**config.mk**
```make
export PLATFORM = asap7
export DESIGN_NAME = vga_rect_fill_flat
export DESIGN_NICKNAME = d
export VERILOG_FILES = /design/src/rtl/vga_rect_fill_if.sv /design/src/rtl/vga_rect_fill.sv /design/src/flat_wrapper.sv
export SDC_FILE = /design/constraint.sdc
export NUM_CORES = 1
export LEC_CHECK = 0
export ABC_AREA = 1
export BUFFER_PORTS_ARGS = -buffer_cell BUFx2_ASAP7_75t_R
export CORE_MARGIN = 0.5
export CORE_UTILIZATION = 60
export CORNER = BC
export CTS_BUF_LIST = BUFx2_ASAP7_75t_R
export DETAILED_ROUTE_END_ITERATION = 10
export PLACE_DENSITY_LB_ADDON = 0.2
export REMOVE_ABC_BUFFERS = 1
export SYNTH_ARGS = -nofsm -noshare
export SYNTH_HDL_FRONTEND = slang
export SYNTH_SLANG_ARGS = --single-unit
```
**constraint.sdc**
```tcl
# times in ps, capacitances in fF
create_clock -name clock -period 310 [get_ports clock]
set_input_delay 31 -clock clock [delete_from_list [all_inputs] [get_ports clock]]
set_output_delay 31 -clock clock [all_outputs]
set_load 1 [all_outputs]
```
**src/rtl/vga_rect_fill_if.sv**
```systemverilog
// Request/pixel bundle between a fill requester, vga_rect_fill and the frame-buffer writer.
// Pixel handshake: a pixel transfers on a clock edge where plot && ready; while ready is low the
// producer holds plot, x, y and color stable, and it never withdraws plot once raised.
interface vga_rect_fill_if #(
  parameter int X_W     = 8,
  parameter int Y_W     = 7,
  parameter int COLOR_W = 3
);
  logic               start;
  logic [X_W-1:0]     x0;
  logic [Y_W-1:0]     y0;
  logic [X_W-1:0]     rect_w;
  logic [Y_W-1:0]     rect_h;
  logic [COLOR_W-1:0] color_in;
  logic               ready;
  logic               busy;
  logic               plot;
  logic [X_W-1:0]     x;
  logic [Y_W-1:0]     y;
  logic [COLOR_W-1:0] color;
  logic               done;

  modport slave (
    input  start, x0, y0, rect_w, rect_h, color_in, ready,
    output busy, plot, x, y, color, done
  );

  modport master (
    output start, x0, y0, rect_w, rect_h, color_in, ready,
    input  busy, plot, x, y, color, done
  );
endinterface

```
**src/rtl/vga_rect_fill.sv**
```systemverilog
// Row-major rectangle filler for the VGA frame buffer, clipped to the visible screen,
// emitting one pixel per accepted plot/ready cycle.
module vga_rect_fill #(
  parameter int X_W      = 8,
  parameter int Y_W      = 7,
  parameter int COLOR_W  = 3,
  parameter int SCREEN_W = 160,
  parameter int SCREEN_H = 120
) (
  input  logic               clock,
  input  logic               resetn,
  vga_rect_fill_if.slave     bus,
  output logic [1:0]         state_o
);

  typedef enum logic [1:0] {
    IDLE  = 2'd0,
    SETUP = 2'd1,
    DRAW  = 2'd2,
    DONE  = 2'd3
  } state_t;

  localparam logic [X_W:0] SCR_W = (X_W+1)'(SCREEN_W);
  localparam logic [Y_W:0] SCR_H = (Y_W+1)'(SCREEN_H);

  state_t             state_q;
  logic [X_W-1:0]     x0_q, w_q, x_q;
  logic [Y_W-1:0]     y0_q, h_q, y_q;
  logic [X_W:0]       x_end_q;
  logic [Y_W:0]       y_end_q;
  logic [COLOR_W-1:0] color_q;
  logic               busy_q, plot_q, done_q;

  logic [X_W:0] x_sum_d, x_end_d, x_inc_d;
  logic [Y_W:0] y_sum_d, y_end_d, y_inc_d;
  logic         degenerate_d;

  // Sums carry one extra bit so a rectangle running past the edge clips instead of wrapping.
  always_comb begin
    x_sum_d      = {1'b0, x0_q} + {1'b0, w_q};
    y_sum_d      = {1'b0, y0_q} + {1'b0, h_q};
    x_end_d      = (x_sum_d > SCR_W) ? SCR_W : x_sum_d;
    y_end_d      = (y_sum_d > SCR_H) ? SCR_H : y_sum_d;
    x_inc_d      = {1'b0, x_q} + (X_W+1)'(1);
    y_inc_d      = {1'b0, y_q} + (Y_W+1)'(1);
    degenerate_d = (w_q == '0) || (h_q == '0) ||
                   ({1'b0, x0_q} >= SCR_W) || ({1'b0, y0_q} >= SCR_H);
  end

  always_ff @(posedge clock) begin
    if (!resetn) begin
      state_q <= IDLE;
      x0_q    <= '0;
      y0_q    <= '0;
      w_q     <= '0;
      h_q     <= '0;
      x_q     <= '0;
      y_q     <= '0;
      x_end_q <= '0;
      y_end_q <= '0;
      color_q <= '0;
      busy_q  <= 1'b0;
      plot_q  <= 1'b0;
      done_q  <= 1'b0;
    end else begin
      case (state_q)
        IDLE: begin
          done_q <= 1'b0;
          plot_q <= 1'b0;
          if (bus.start) begin
            x0_q    <= bus.x0;
            y0_q    <= bus.y0;
            w_q     <= bus.rect_w;
            h_q     <= bus.rect_h;
            color_q <= bus.color_in;
            busy_q  <= 1'b1;
            state_q <= SETUP;
          end
        end
        SETUP: begin
          x_end_q <= x_end_d;
          y_end_q <= y_end_d;
          if (degenerate_d) begin
            done_q  <= 1'b1;
            state_q <= DONE;
          end else begin
            x_q     <= x0_q;
            y_q     <= y0_q;
            plot_q  <= 1'b1;
            state_q <= DRAW;
          end
        end
        DRAW: begin
          if (bus.ready) begin
            if (x_inc_d == x_end_q) begin
              if (y_inc_d == y_end_q) begin
                plot_q  <= 1'b0;
                done_q  <= 1'b1;
                state_q <= DONE;
              end else begin
                x_q <= x0_q;
                y_q <= y_inc_d[Y_W-1:0];
              end
            end else begin
              x_q <= x_inc_d[X_W-1:0];
            end
          end
        end
        DONE: begin
          done_q  <= 1'b0;
          busy_q  <= 1'b0;
          state_q <= IDLE;
        end
        default: state_q <= IDLE;
      endcase
    end
  end

  assign bus.busy  = busy_q;
  assign bus.plot  = plot_q;
  assign bus.x     = x_q;
  assign bus.y     = y_q;
  assign bus.color = color_q;
  assign bus.done  = done_q;
  assign state_o   = state_q;

endmodule

```
**src/flat_wrapper.sv**
```systemverilog
// flat-port wrapper written by rule: the top's interface ports become plain ports
module vga_rect_fill_flat 
#(
  parameter int X_W      = 8,
  parameter int Y_W      = 7,
  parameter int COLOR_W  = 3,
  parameter int SCREEN_W = 160,
  parameter int SCREEN_H = 120
)
  (clock, resetn, state_o, bus_start, bus_x0, bus_y0, bus_rect_w, bus_rect_h, bus_color_in, bus_ready, bus_busy, bus_plot, bus_x, bus_y, bus_color, bus_done);
  vga_rect_fill_if #(.X_W(X_W), .Y_W(Y_W), .COLOR_W(COLOR_W)) bus_i ();
  input  logic clock;
  input  logic resetn;
  output logic [1:0] state_o;
  input wire logic [$bits(bus_i.start)-1:0] bus_start;
  input wire logic [$bits(bus_i.x0)-1:0] bus_x0;
  input wire logic [$bits(bus_i.y0)-1:0] bus_y0;
  input wire logic [$bits(bus_i.rect_w)-1:0] bus_rect_w;
  input wire logic [$bits(bus_i.rect_h)-1:0] bus_rect_h;
  input wire logic [$bits(bus_i.color_in)-1:0] bus_color_in;
  input wire logic [$bits(bus_i.ready)-1:0] bus_ready;
  output wire logic [$bits(bus_i.busy)-1:0] bus_busy;
  output wire logic [$bits(bus_i.plot)-1:0] bus_plot;
  output wire logic [$bits(bus_i.x)-1:0] bus_x;
  output wire logic [$bits(bus_i.y)-1:0] bus_y;
  output wire logic [$bits(bus_i.color)-1:0] bus_color;
  output wire logic [$bits(bus_i.done)-1:0] bus_done;
  assign bus_i.start = bus_start;
  assign bus_i.x0 = bus_x0;
  assign bus_i.y0 = bus_y0;
  assign bus_i.rect_w = bus_rect_w;
  assign bus_i.rect_h = bus_rect_h;
  assign bus_i.color_in = bus_color_in;
  assign bus_i.ready = bus_ready;
  assign bus_busy = bus_i.busy;
  assign bus_plot = bus_i.plot;
  assign bus_x = bus_i.x;
  assign bus_y = bus_i.y;
  assign bus_color = bus_i.color;
  assign bus_done = bus_i.done;
  vga_rect_fill #(.X_W(X_W), .Y_W(Y_W), .COLOR_W(COLOR_W), .SCREEN_W(SCREEN_W), .SCREEN_H(SCREEN_H)) u_core (.clock(clock), .resetn(resetn), .bus(bus_i), .state_o(state_o));
endmodule
```
Word-level counts from Yosys, hierarchy flattened
Cells that the tools add are included.

word-level totals
  register bits = 70
  logic and storage cells = 81
  output and inout port bits = 23

cells by class
  equal/unequal tests = 13
  reductions and logical operators = 17
  mux-type cells = 30
  magnitude comparators = 4
  add/subtract/negate cells = 4

operators with widths
  kind                                                           count
  two-way mux 8 bit                                              5
  two-way mux 7 bit                                              4
  case mux 8 bit (2 select lines)                                1
  case mux 7 bit (2 select lines)                                1
  AND reduction 4 bit                                            3
  two-way mux 1 bit                                              10
  AND reduction 5 bit                                            2
  adder 8 x 1 -> 9 bit, second input constant                    1
  adder 8 x 8 -> 9 bit                                           1
  equality test 9 bit                                            1
  greater-than comparator 9 x 8 -> 1 bit, second input constant  1
  two-way mux 9 bit                                              1
  adder 7 x 1 -> 8 bit, second input constant                    1
  adder 7 x 7 -> 8 bit                                           1
  equality test 8 bit                                            1
  greater-or-equal comparator 8 bit, second input constant       1
  greater-than comparator 8 x 7 -> 1 bit, second input constant  1
  logical NOT 8 bit                                              1
  two-way mux 2 bit                                              4
  != test 2 bit, second input constant                           4
  case mux 2 bit (4 select lines)                                1
  greater-or-equal comparator 7 bit, second input constant       1
  logical NOT 7 bit                                              1
  != test 2 x 1 -> 1 bit, second input constant                  3
  other kinds (11)                                               17

Logic depth before layout (Yosys ltp)
Gate-level depths: netlist of the first run.

  depth in word-level cells = 6
  gate-level depth with buffers = 14
  depth with buffers taken out = 13

Worst setup path after synthesis of the first run
OpenSTA, ideal clock, no wires.

  kind = reg-to-reg
  start point = register u_core.x_q[0] (netlist: u_core.bus.x[0])
  end point = register u_core.y_q[0] (netlist: u_core.bus.y[0])
  data required time = 298.4 ps
  library setup time = 11.6 ps
  buffers on the path = 2
  setup slack = 35.9 ps
  period minus slack after synthesis = 274.1 ps
  cell stages (with the launch flop) = 13
  data arrival time = 262.5 ps
  cells stage by stage = DFFHQNx1 > NOR2x2 > NAND2x2 > XOR2x2 > XOR2x1 > NAND3x1 > NOR2x1 > AOI21x1 > BUFx6f > BUFx12f > NOR2x2 > NAND3x1 > AOI21x1

between the ends
  longest elaborated chain between the ends = 4

ends and longest elaborated chain
  element                           RTL line              RTL
  from (decl)                       vga_rect_fill.sv:27   logic [X_W-1:0] x0_q, w_q, x_q;
  from (signal assigned)            vga_rect_fill.sv:87   x_q <= x0_q;
  from (signal assigned)            vga_rect_fill.sv:101  x_q <= x0_q;
  from (signal assigned)            vga_rect_fill.sv:105  x_q <= x_inc_d[X_W-1:0];
  adder 8 x 1 -> 9 bit              vga_rect_fill.sv:44   x_inc_d = {1'b0, x_q} + (X_W+1)'(1);
  equality test 9 bit               vga_rect_fill.sv:95   if (x_inc_d == x_end_q) begin
  != test 2 x 1 -> 1 bit (no line)  -
  AND reduction 5 bit (no line)     -
  to (signal assigned)              vga_rect_fill.sv:88   y_q <= y0_q;
  to (signal assigned)              vga_rect_fill.sv:102  y_q <= y_inc_d[Y_W-1:0];
  to (decl)                         vga_rect_fill.sv:28   logic [Y_W-1:0] y0_q, h_q, y_q;

Every way passes these cells.
A chain may end at the register's enable or synchronous reset.

Worst setup path after layout of the first run
  start point = register u_core.y_q[2] (netlist: u_core.bus.y[2])
  end point = register u_core.x_q[7] (netlist: u_core.bus.x[7])

between the ends
  longest elaborated chain between the ends = 4

ends and longest elaborated chain
  element                        RTL line             RTL
  adder 7 x 1 -> 8 bit           vga_rect_fill.sv:45  y_inc_d = {1'b0, y_q} + (Y_W+1)'(1);
  equality test 8 bit            vga_rect_fill.sv:96  if (y_inc_d == y_end_q) begin
  != test 3 bit (no line)        -
  AND reduction 4 bit (no line)  -

Every way passes these cells.

==> flow_summary_export.csv, run 1 <==
group,metric,value,unit
setup_path,critPathCaptureType,"flip-flop",
floorplan,core.rowCount,40,
routing,ant_nets,0,
cts,postCtsHoldBufs,33,
cts,cts-root-buf,"BUFx2",
cts,clock-sinks,68,
sta,slew_headroom,56.4,%
min_path,whs_path_depth,3,
pwr,p_leak,50.5,nW
min_path,hold_start,"bus_rect_w[2]",
setup_path,crit_family,"simple AND/OR/NAND/NOR gates",
logic_synthesis,synthFlopType,"DFFHQNx1",
setup_path,r2r_setup_slack,31,ps
pwr,irDropWorstVdd,0.0113,V
cts,cts_setup_buffers,0,
logic_synthesis,synth_common_cells,"75 x INVx1, 75 x OA21x2, 68 x DFFHQNx1",
setup_path,worstSetupPathType,"flip-flop to flip-flop",
sta,slew_viol_final,0,
cts,htreeDepth,3,
place,dp_slack,31.7,ps
place,place_area,76.5,um^2
floorplan,die-area,140,um^2
floorplan,core_region_area,117,um^2
setup_path,cp-start-kind,"flip-flop",
global_route,grt_pass1_wl,1980,um
sta,period_share,90.1,%
floorplan,fp.dieW,11.9,um
setup_path,cp_num_buf_inv,1,
cts,path_clk_slew,25,ps
cells_and_area,area_delta_synth_final,13.1,%
cts,clock_path_buffers,2,
floorplan,io_pins,60,
routing,wl_per_cell,1.52,um
routing,first_pass_iters,2,
global_route,overflow,0,
logic_synthesis,synth_async_sr_flop_share,0,%
cells_and_area,insertedDiodeCount,0,
setup_path,crit_slowest_cell,"DFFHQNx1",
sta,rsz0062_at_grt,"no",
logic_synthesis,synth_seq_cells,68,
global_route,grt_pass1_vias,4670,
place,gp_congestion,0.533,
sta,worst_clock_skew,4.17,ps
cells_and_area,drive_above_1_share,38.6,%
sta,period_minus_slack,279,ps
routing,drt_first_iter_violations,34,
logic_synthesis,synth-seq-area-share,28.1,%
min_path,hp-class,"input pin to flip-flop",
setup_path,worst_r2r_endpoint,"u_core.bus.x[7]",
setup_path,slowest_delay,56,ps
logic_synthesis,synth_top_area_share,28.1,%
run_status,status,"complete, no violations",
global_route,track_usage,10.8,%
place,port_buffers,59,
cts,post_cts_resized,0,
setup_path,cp_cell_sequence,"INVx2, NAND2x1, NAND2x1, NAND2x1, NOR2x1, OAI21x1, NOR2x1, NAND3x1, NOR2x1, AOI21x1, OAI21x1, NOR2x1",
routing,vias,4885,
sta,tightest_slew,140,ps
sta,hold_violations,0,
min_path,hold_end,"u_core.w_q[2]",
sta,postLayoutSetupSlackWorst,30.6,ps
logic_synthesis,synth_area_leader_cell,"DFFHQNx1",
routing,avgViaCountPerCell,6.38,
cells_and_area,final_cell_area,79.9,um^2
setup_path,worstPathMaxFanout,8,
setup_path,r2r_cells,12,
cells_and_area,nNetsFinal,722,
logic_synthesis,synth_area_leaders,"DFFHQNx1 28%, OA21x2 11%, NOR2x1 7.8%, AOI21x1 7.4%, OAI21x1 7.3%",
floorplan,die_y,11.9,um
global_route,grt_max_degree,44,
cts,cts_buffers,9,
floorplan,start_util,60.6,%
sta,fmax,3580,MHz
logic_synthesis,syn_inst,588,
cts,cts_tree,"done",
run,maxCapViolCount,0,
setup_path,crit_path_frequent_cell,"NOR2x1",
place,hpwl,935,um
logic_synthesis,synth_area_per_cell,0.120,um^2
sta,whs,8.70,ps
setup_path,cp.arrival,316,ps
pwr,powerDensity,24900,nW/um^2
logic_synthesis,ys_types,34,
setup_path,required,347,ps
routing,drc,0,
sta,setup_viol,0,
cts,insertion_delay,46,ps
logic_synthesis,synth_warnings,1,
setup_path,r2r-start,"u_core.bus.y[2]",
logic_synthesis,syn_area,70.7,um^2
routing,totalWireLength,1160,um
## layout by cell type (no fill, tap or decap), drive strengths merged
cell	synthesis	routed
FA	3	3
AND2	13	13
OA21	75	75
AO21	32	32
OAI21	44	44
XNOR2	7	7
AND4	2	2
MAJ	3	3
AND3	12	12
OR2	2	2
AOI21	45	45
OR3	1	1
DFFHQN	68	68
NOR2	68	68
NAND2	53	53
BUF	24	118
XOR2	24	24
AOI22	2	2
NOR3	5	5
OR4	4	4
NAND3	14	14
INV	87	91
## metal layers
layer / share of wire (%) / vias to the layer above / wire length, um / global-route usage, %
M1: - / 2074 / - / -
M2: 43 / 2594 / 498 / 25.8
M3: 49 / 184 / 564 / 21.7
M4: 6.6 / 33 / 77 / 2.01
M5: 1.8 / 0 / 21 / 2.94
M6: 0 / 0 / 0 / 0
M7: 0 / - / 0 / 0
## final cells by class
cell class,instances,area (um^2)
Timing Repair Buffer,107,8.02
Sequential cell,68,19.8
Clock inverter,4,0.233
Inverter,87,4.01
Multi-Input combinational cell,409,44.7
Fill cell,676,36.7
Tap cell,80,2.33
Clock buffer,11,0.802
## stage by stage
step                TNS (ps)  util (%)  cells  total power, mW
floorplan               -859         -    564             1.65
global placement           0      65.6    718             1.81
detailed placement         0      65.6    718             1.83
CTS                        0      68.5    766             1.99
global route               0      68.5    766             2.06
finish                     0      68.5    766             1.99
## worst min-delay path, cell delays in order
cell,delay (ps)
BUFx2,10
BUFx2,12
OA21x2,15
## sequential cells by signal (all words and copies together) (netlist names)
register / count
u_core.bus.x: 8
u_core.w_q: 8
u_core.x0_q: 8
u_core.x_end_q: 8
u_core.bus.y: 7
u_core.h_q: 7
u_core.y0_q: 7
u_core.y_end_q: 7
u_core.bus.color: 3
u_core.state_o: 2
u_core.bus.busy: 1
u_core.bus.done: 1
u_core.bus.plot: 1
## worst max path at each step
| stage | from | slack, ps | cells after the start | endpoint |
|---|---|---|---|---|
| finish | u_core.bus.y[2] | 31 | 12 | u_core.bus.x[7] |
| global route | u_core.bus.y[2] | 21 | 12 | u_core.bus.x[5] |
| CTS | u_core.bus.y[2] | 31 | 12 | u_core.bus.x[7] |
| detailed placement | u_core.y0_q[0] | 32 | 12 | u_core.y_end_q[1] |
| global placement | u_core.y0_q[0] | 38 | 12 | u_core.y_end_q[0] |
| floorplan | u_core.state_o[0] | -63 | 7 | u_core.bus.y[0] |
## power breakdown
| part | switching (mW) | leakage [nW] | internal [mW] | total (mW) |
|---|---|---|---|---|
| combinational | 0.668 | 38.9 | 0.535 | 1.20 |
| clock | 0.114 | 0.609 | 0.0508 | 0.165 |
| sequential | 0.106 | 11.0 | 0.512 | 0.618 |
| total | 0.889 | 50.5 | 1.10 | 1.99 |
## kinds of logic after synthesis
kind of cell	Yosys count	share of synthesized area, %
AO/OA/AOI/OAI	198	29.9
AND/OR/NAND/NOR	174	24.8
buffers and inverters	111	8.70
flip-flops	68	28.1
XOR/XNOR	31	7.12
adder cells (fa/ha/maj)	6	1.42
Power figures use the tool's default switching activity.
==> run 2, diff against run 1 <==
Settings changed: CORE_UTILIZATION 60 to 55.
Clock period 310 ps to 255 ps, I/O delays scaled along.
==> run 2 against run 1 <==
The flow now finishes with violations (negative setup slack). Worst hold slack lost 5.3 ps. Register-to-register slack lost 32 ps. Power grew 27%. Die area grew 8.3%. Critical path depth is the same. Routed wire length grew 5.2%. Combinational power grew 32%. Final cell count grew 6.9%. Sequential cell count is the same. Clock-buffer cell count is the same. Critical endpoint is now u_core.y_end_q[1].
==> flow_summary_export.csv, run 2 (synthesis gave the netlist of run 1 again) <==
group,metric,value,unit
cts,clock-sinks,68,
floorplan,fp.dieW,12.3,um
sta,hold_violations,0,
place,place_area,79.1,um^2
floorplan,io_pins,60,
place,gp_congestion,0.551,
floorplan,core_region_area,125,um^2
run_status,status,"finished, violations left",
floorplan,start_util,56.6,%
setup_path,r2r-start,"u_core.y0_q[0]",
setup_path,worstSetupPathType,"flip-flop to flip-flop",
sta,rsz0062_at_grt,"yes",
setup_path,r2r_cells,12,
sta,worst_clock_skew,3.85,ps
global_route,overflow,0,
cells_and_area,final_cell_area,84.8,um^2
cells_and_area,finalCoreUtilization,67.9,%
routing,ant_nets,0,
pwr,powerDensity,29800,nW/um^2
routing,drc,0,
setup_path,cp.depth,12,
setup_path,crit_slowest_cell,"DFFHQNx1",
floorplan,die_y,12.3,um
cts,insertion_delay,47,ps
cts,clock_path_buffers,2,
place,hpwl,962,um
setup_path,worstPathMaxFanout,3,
setup_path,required,298,ps
cells_and_area,fillers,713,
routing,avgViaCountPerCell,6.21,
cts,cts_buffers,9,
routing,dr_wl_m4,93,um
setup_path,slowest_delay,42,ps
routing,totalWireLength,1220,um
sta,postLayoutSetupSlackWorst,-1.25,ps
min_path,whs_path_depth,4,
cts,path_clk_slew,25,ps
place,port_buffers,59,
floorplan,core.rowCount,41,
setup_path,cp.arrival,300,ps
routing,drt_first_iter_violations,46,
cells_and_area,nNetsFinal,773,
sta,fmax,3900,MHz
setup_path,crit_start,"u_core.y0_q[0]",
min_path,hold_start,"bus_start",
setup_path,critPathCaptureType,"flip-flop",
cts,cts_tree,"done",
setup_path,r2r_setup_slack,-1,ps
cells_and_area,final_cell_mix,"110 x BUFx2, 75 x INVx1, 75 x OA21x2",
setup_path,cp_num_buf_inv,2,
routing,vias,5089,
cells_and_area,insertedDiodeCount,0,
routing,m3_length,589,um
sta,tightest_slew,109,ps
sta,tns,-3.18,ps
pwr,irDropWorstVdd,0.0158,V
run,maxCapViolCount,0,
run_status,violations,"negative setup slack",
cells_and_area,drive_above_1_share,43.1,%
pwr,p_leak,56.6,nW
routing,wirelength_m2,509,um
routing,wl_per_cell,1.49,um
sta,setup_viol,4,
cts,cts-root-buf,"BUFx2",
global_route,grt_max_degree,44,
cells_and_area,area_delta_synth_final,20.0,%
sta,period_minus_slack,256,ps
setup_path,worstSetupEndpoint,"u_core.y_end_q[1]",
cts,htreeDepth,3,
setup_path,cp-start-kind,"flip-flop",
floorplan,die-area,152,um^2
sta,slew_viol_final,0,
global_route,grt_pass1_wl,2060,um
sta,period_share,100,%
global_route,track_usage,10.4,%
cells_and_area,final_common_cell,"BUFx2",
setup_path,crit_family,"adder cells",
global_route,grt_pass1_vias,4872,
setup_path,worst_r2r_endpoint,"u_core.y_end_q[1]",
min_path,hp-class,"input pin to flip-flop",
sta,slew_headroom,66.1,%
setup_path,cp_cell_sequence,"INVx1, NAND2x1, FAx1, FAx1, INVx1, AO21x1, MAJx2, XOR2x2, AND4x1, NOR2x1, OAI21x1, AOI21x1",
routing,first_pass_iters,2,
## run 2: report_power, final
part | internal [mW] | switching [mW]
logic | 0.735 | 0.842
registers | 0.623 | 0.122
clock network | 0.0618 | 0.141
total | 1.42 | 1.11
## run 2: worst min-delay path by stage
stage,endpoint,slack (ps)
floorplan,u_core.bus.x[0],25
global placement,u_core.bus.done,36
detailed placement,u_core.bus.done,36
CTS,u_core.y0_q[4],0.4
global route,u_core.w_q[1],0.2
finish,u_core.state_o[0],3
## run 2: worst min-delay path, stage by stage
cell and delay (ps):
BUFx2 11, INVx1 8, AOI21x1 8, AND3x1 11
## run 2: what timing repair did
action                                  CTS  global route
pin swaps                                 5            21
endpoints found under the setup margin    5            19
endpoints found under the hold margin    33             7
hold buffers                             33             7
resized for setup                         0             5
setup buffers                             4            13
## run 2: metrics by stage
step / power [mW] / worst slack, ps / cells / hold slack [ps]
after global routing: 2.62 / -11.6 / 819 / 0.182
after CTS: 2.51 / -0.611 / 799 / 0.387
after detailed placement: 2.30 / -12.3 / 747 / 36.2
after global placement: 2.28 / -7.20 / 747 / 36.1
after floorplan: 2.01 / -118 / 564 / 24.6
final: 2.52 / -1.25 / 819 / 3.44
## run 2: layout make-up
cell class	count	area, um^2	share of cell area [%]
inverters	87	4.01	4.73
clock inverters	4	0.233	0.275
flip-flops and latches	68	19.8	23.4
well taps	82	2.39	2.82
clock buffers	11	0.802	0.946
multi-input cells	409	44.8	52.8
repair buffers	158	12.8	15.0
## run 2: layer usage
layer / global-route usage, % / part of all wire, % / vias up
M1: - / - / 2179
M2: 24.2 / 42 / 2686
M3: 21.0 / 48 / 186
M4: 2.60 / 7.6 / 38
M5: 2.98 / 2.5 / 0
M6: 0 / 0 / 0
M7: 0 / 0 / -
==> run 3, diff against run 2 <==
Settings changed: CELL_PAD_IN_SITES_DETAIL_PLACEMENT from default to 1, CELL_PAD_IN_SITES_GLOBAL_PLACEMENT from default to 2, CORE_UTILIZATION 55 to 35, PLACE_DENSITY_LB_ADDON 0.2 to 0.05.
==> run 3 against run 2 <==
The run now ends clean. Global-route usage down 2.1 points. Final area up 3.4%. Clock skew up 1.2 ps. Die area up 52%. Sequential share of layout area down 0.79 points. Critical endpoint unchanged.
==> flow_summary_export.csv, run 3 (synthesis gave the netlist of run 1 again) <==
group,metric,value,unit
cells_and_area,regArea,19.8,um^2
global_route,track_usage,8.29,%
floorplan,io_pins,60,
routing,dr_wl_m4,57,um
pwr,p_leak,58.1,nW
floorplan,core_region_area,199,um^2
cells_and_area,drive_above_1_share,45.5,%
cts,cts_buffers,9,
pwr,irDropWorstVdd,0.00446,V
sta,rsz0062_at_grt,"yes",
sta,period_minus_slack,254,ps
place,port_buffers,59,
cts,insertion_delay,49,ps
sta,fmax,3940,MHz
setup_path,worstPathMaxFanout,3,
global_route,overflow,0,
routing,m3_length,668,um
cts,clock-sinks,68,
setup_path,cp_cell_sequence,"INVx1, NAND2x1, FAx1, FAx1, INVx1, AO21x1, MAJx2, XOR2x2, AND4x1, NOR2x1, OAI21x1, AOI21x1",
cells_and_area,nNetsFinal,796,
cells_and_area,area_delta_synth_final,24.1,%
setup_path,cp.arrival,299,ps
setup_path,crit_start,"u_core.y0_q[0]",
place,hpwl,1160,um
setup_path,r2r-start,"u_core.y0_q[0]",
setup_path,worst_r2r_endpoint,"u_core.y_end_q[1]",
cells_and_area,insertedDiodeCount,0,
routing,drt_first_iter_violations,91,
floorplan,core.rowCount,52,
min_path,hold_start,"bus_start",
setup_path,r2r_cells,12,
global_route,grt_max_degree,38,
run_status,status,"complete, no violations",
cells_and_area,final_common_cell,"BUFx2",
routing,avgViaCountPerCell,6.05,
floorplan,die-area,231,um^2
setup_path,critPathCaptureType,"flip-flop",
routing,wl_per_cell,1.71,um
routing,wirelength_m2,722,um
setup_path,slowest_delay,43,ps
place,dp_slack,-2.07,ps
setup_path,cp_num_buf_inv,2,
cells_and_area,fin_cells,865,
min_path,hold_end,"u_core.state_o[0]",
setup_path,cp-start-kind,"flip-flop",
pwr,powerDensity,29600,nW/um^2
setup_path,crit_family,"adder cells",
sta,worst_clock_skew,5.07,ps
routing,first_pass_iters,2,
sta,slew_viol_final,0,
cells_and_area,fillers,1384,
sta,postLayoutSetupSlackWorst,1.50,ps
routing,totalWireLength,1480,um
cts,cts_tree,"done",
setup_path,crit_slowest_cell,"DFFHQNx1",
setup_path,required,301,ps
sta,hold_violations,0,
routing,vias,5237,
setup_path,worstSetupPathType,"flip-flop to flip-flop",
cells_and_area,final_cell_mix,"137 x BUFx2, 75 x INVx1, 75 x OA21x2",
floorplan,start_util,35.6,%
sta,setup_viol,0,
cts,clock_path_buffers,2,
cells_and_area,multi_input_area,45.1,um^2
global_route,grt_pass1_vias,5123,
cells_and_area,finalCoreUtilization,44.2,%
floorplan,fp.dieW,15.2,um
place,gp_congestion,0.541,
run,maxCapViolCount,0,
floorplan,die_y,15.2,um
sta,slew_headroom,72.8,%
sta,tightest_slew,87.0,ps
sta,period_share,99.4,%
global_route,grt_pass1_wl,2440,um
min_path,hp-class,"input pin to flip-flop",
routing,drc,0,
cts,cts-root-buf,"BUFx2",
setup_path,r2r_setup_slack,1,ps
routing,ant_nets,0,
cts,path_clk_slew,27,ps
min_path,whs_path_depth,4,
place,dp.cells,770,
cts,htreeDepth,3,
==> run 3: cell count changes in the layout (fill, tap and decap cells not counted), sizes merged <==
cell,before,now
BUF,169,193
==> run 3: cell type report <==
class                   count  share of cell area, %
multi-input cells         409                   51.4
flip-flops and latches     68                   22.6
repair buffers            181                   16.6
inverters                  87                   4.57
well taps                 104                   3.46
clock buffers              12                  0.998
clock inverters             4                  0.349
==> run 3: repair_timing <==
item | in CTS | in global routing
pin swaps | 1 | 39
resized for setup | 0 | 10
setup buffers | 0 | 13
endpoints found under the hold margin | 33 | 1
endpoints found under the setup margin | 1 | 19
hold buffers | 65 | 1
==> run 3: through the flow <==
step	hold WS (ps)	setup TNS [ps]	cell area [um^2]	power, mW
2_1_floorplan	24.6	-3031	68.5	2.01
3_3_place_gp	36.5	0	80.0	2.32
3_5_place_dp	36.4	-5.84	80.0	2.33
4_1_cts	0.302	0	86.0	2.57
5_1_grt	1.33	-95.1	87.7	2.72
6_report	3.70	0	87.7	2.60
==> run 3: routing by layer <==
metal | up-vias | GRT usage, % | part of all wire, %
M1 | 2223 | - | -
M2 | 2867 | 21.3 | 49
M3 | 112 | 15.1 | 45
M4 | 35 | 2.20 | 3.9
M5 | 0 | 1.93 | 2.0
M6 | 0 | 0 | 0
M7 | - | 0 | 0
==> run 3: worst reg2reg max path, stage by stage, from the launching register on <==
cell	delay, ps
DFFHQNx1	43
INVx1	11
NAND2x1	15
FAx1	23
FAx1	22
INVx1	12
AO21x1	18
MAJx2	21
XOR2x2	25
AND4x1	25
NOR2x1	16
OAI21x1	13
AOI21x1	8
==> run 3: worst max-delay path by stage <==
stage | endpoint | slack, ps | cells after the start
6_report | u_core.y_end_q[1] | 1 | 12
5_1_grt | u_core.bus.x[7] | -7 | 13
4_1_cts | u_core.bus.y[1] | 0.1 | 12
3_5_place_dp | u_core.y_end_q[1] | -2 | 12
3_3_place_gp | u_core.y_end_q[0] | 3 | 12
2_1_floorplan | u_core.bus.y[0] | -118 | 7
==> run 3: power breakdown <==
part / switching [mW] / total (mW) / internal, mW
Clock: 0.156 / 0.227 / 0.0708
Sequential: 0.114 / 0.736 / 0.622
Combinational: 0.879 / 1.64 / 0.756
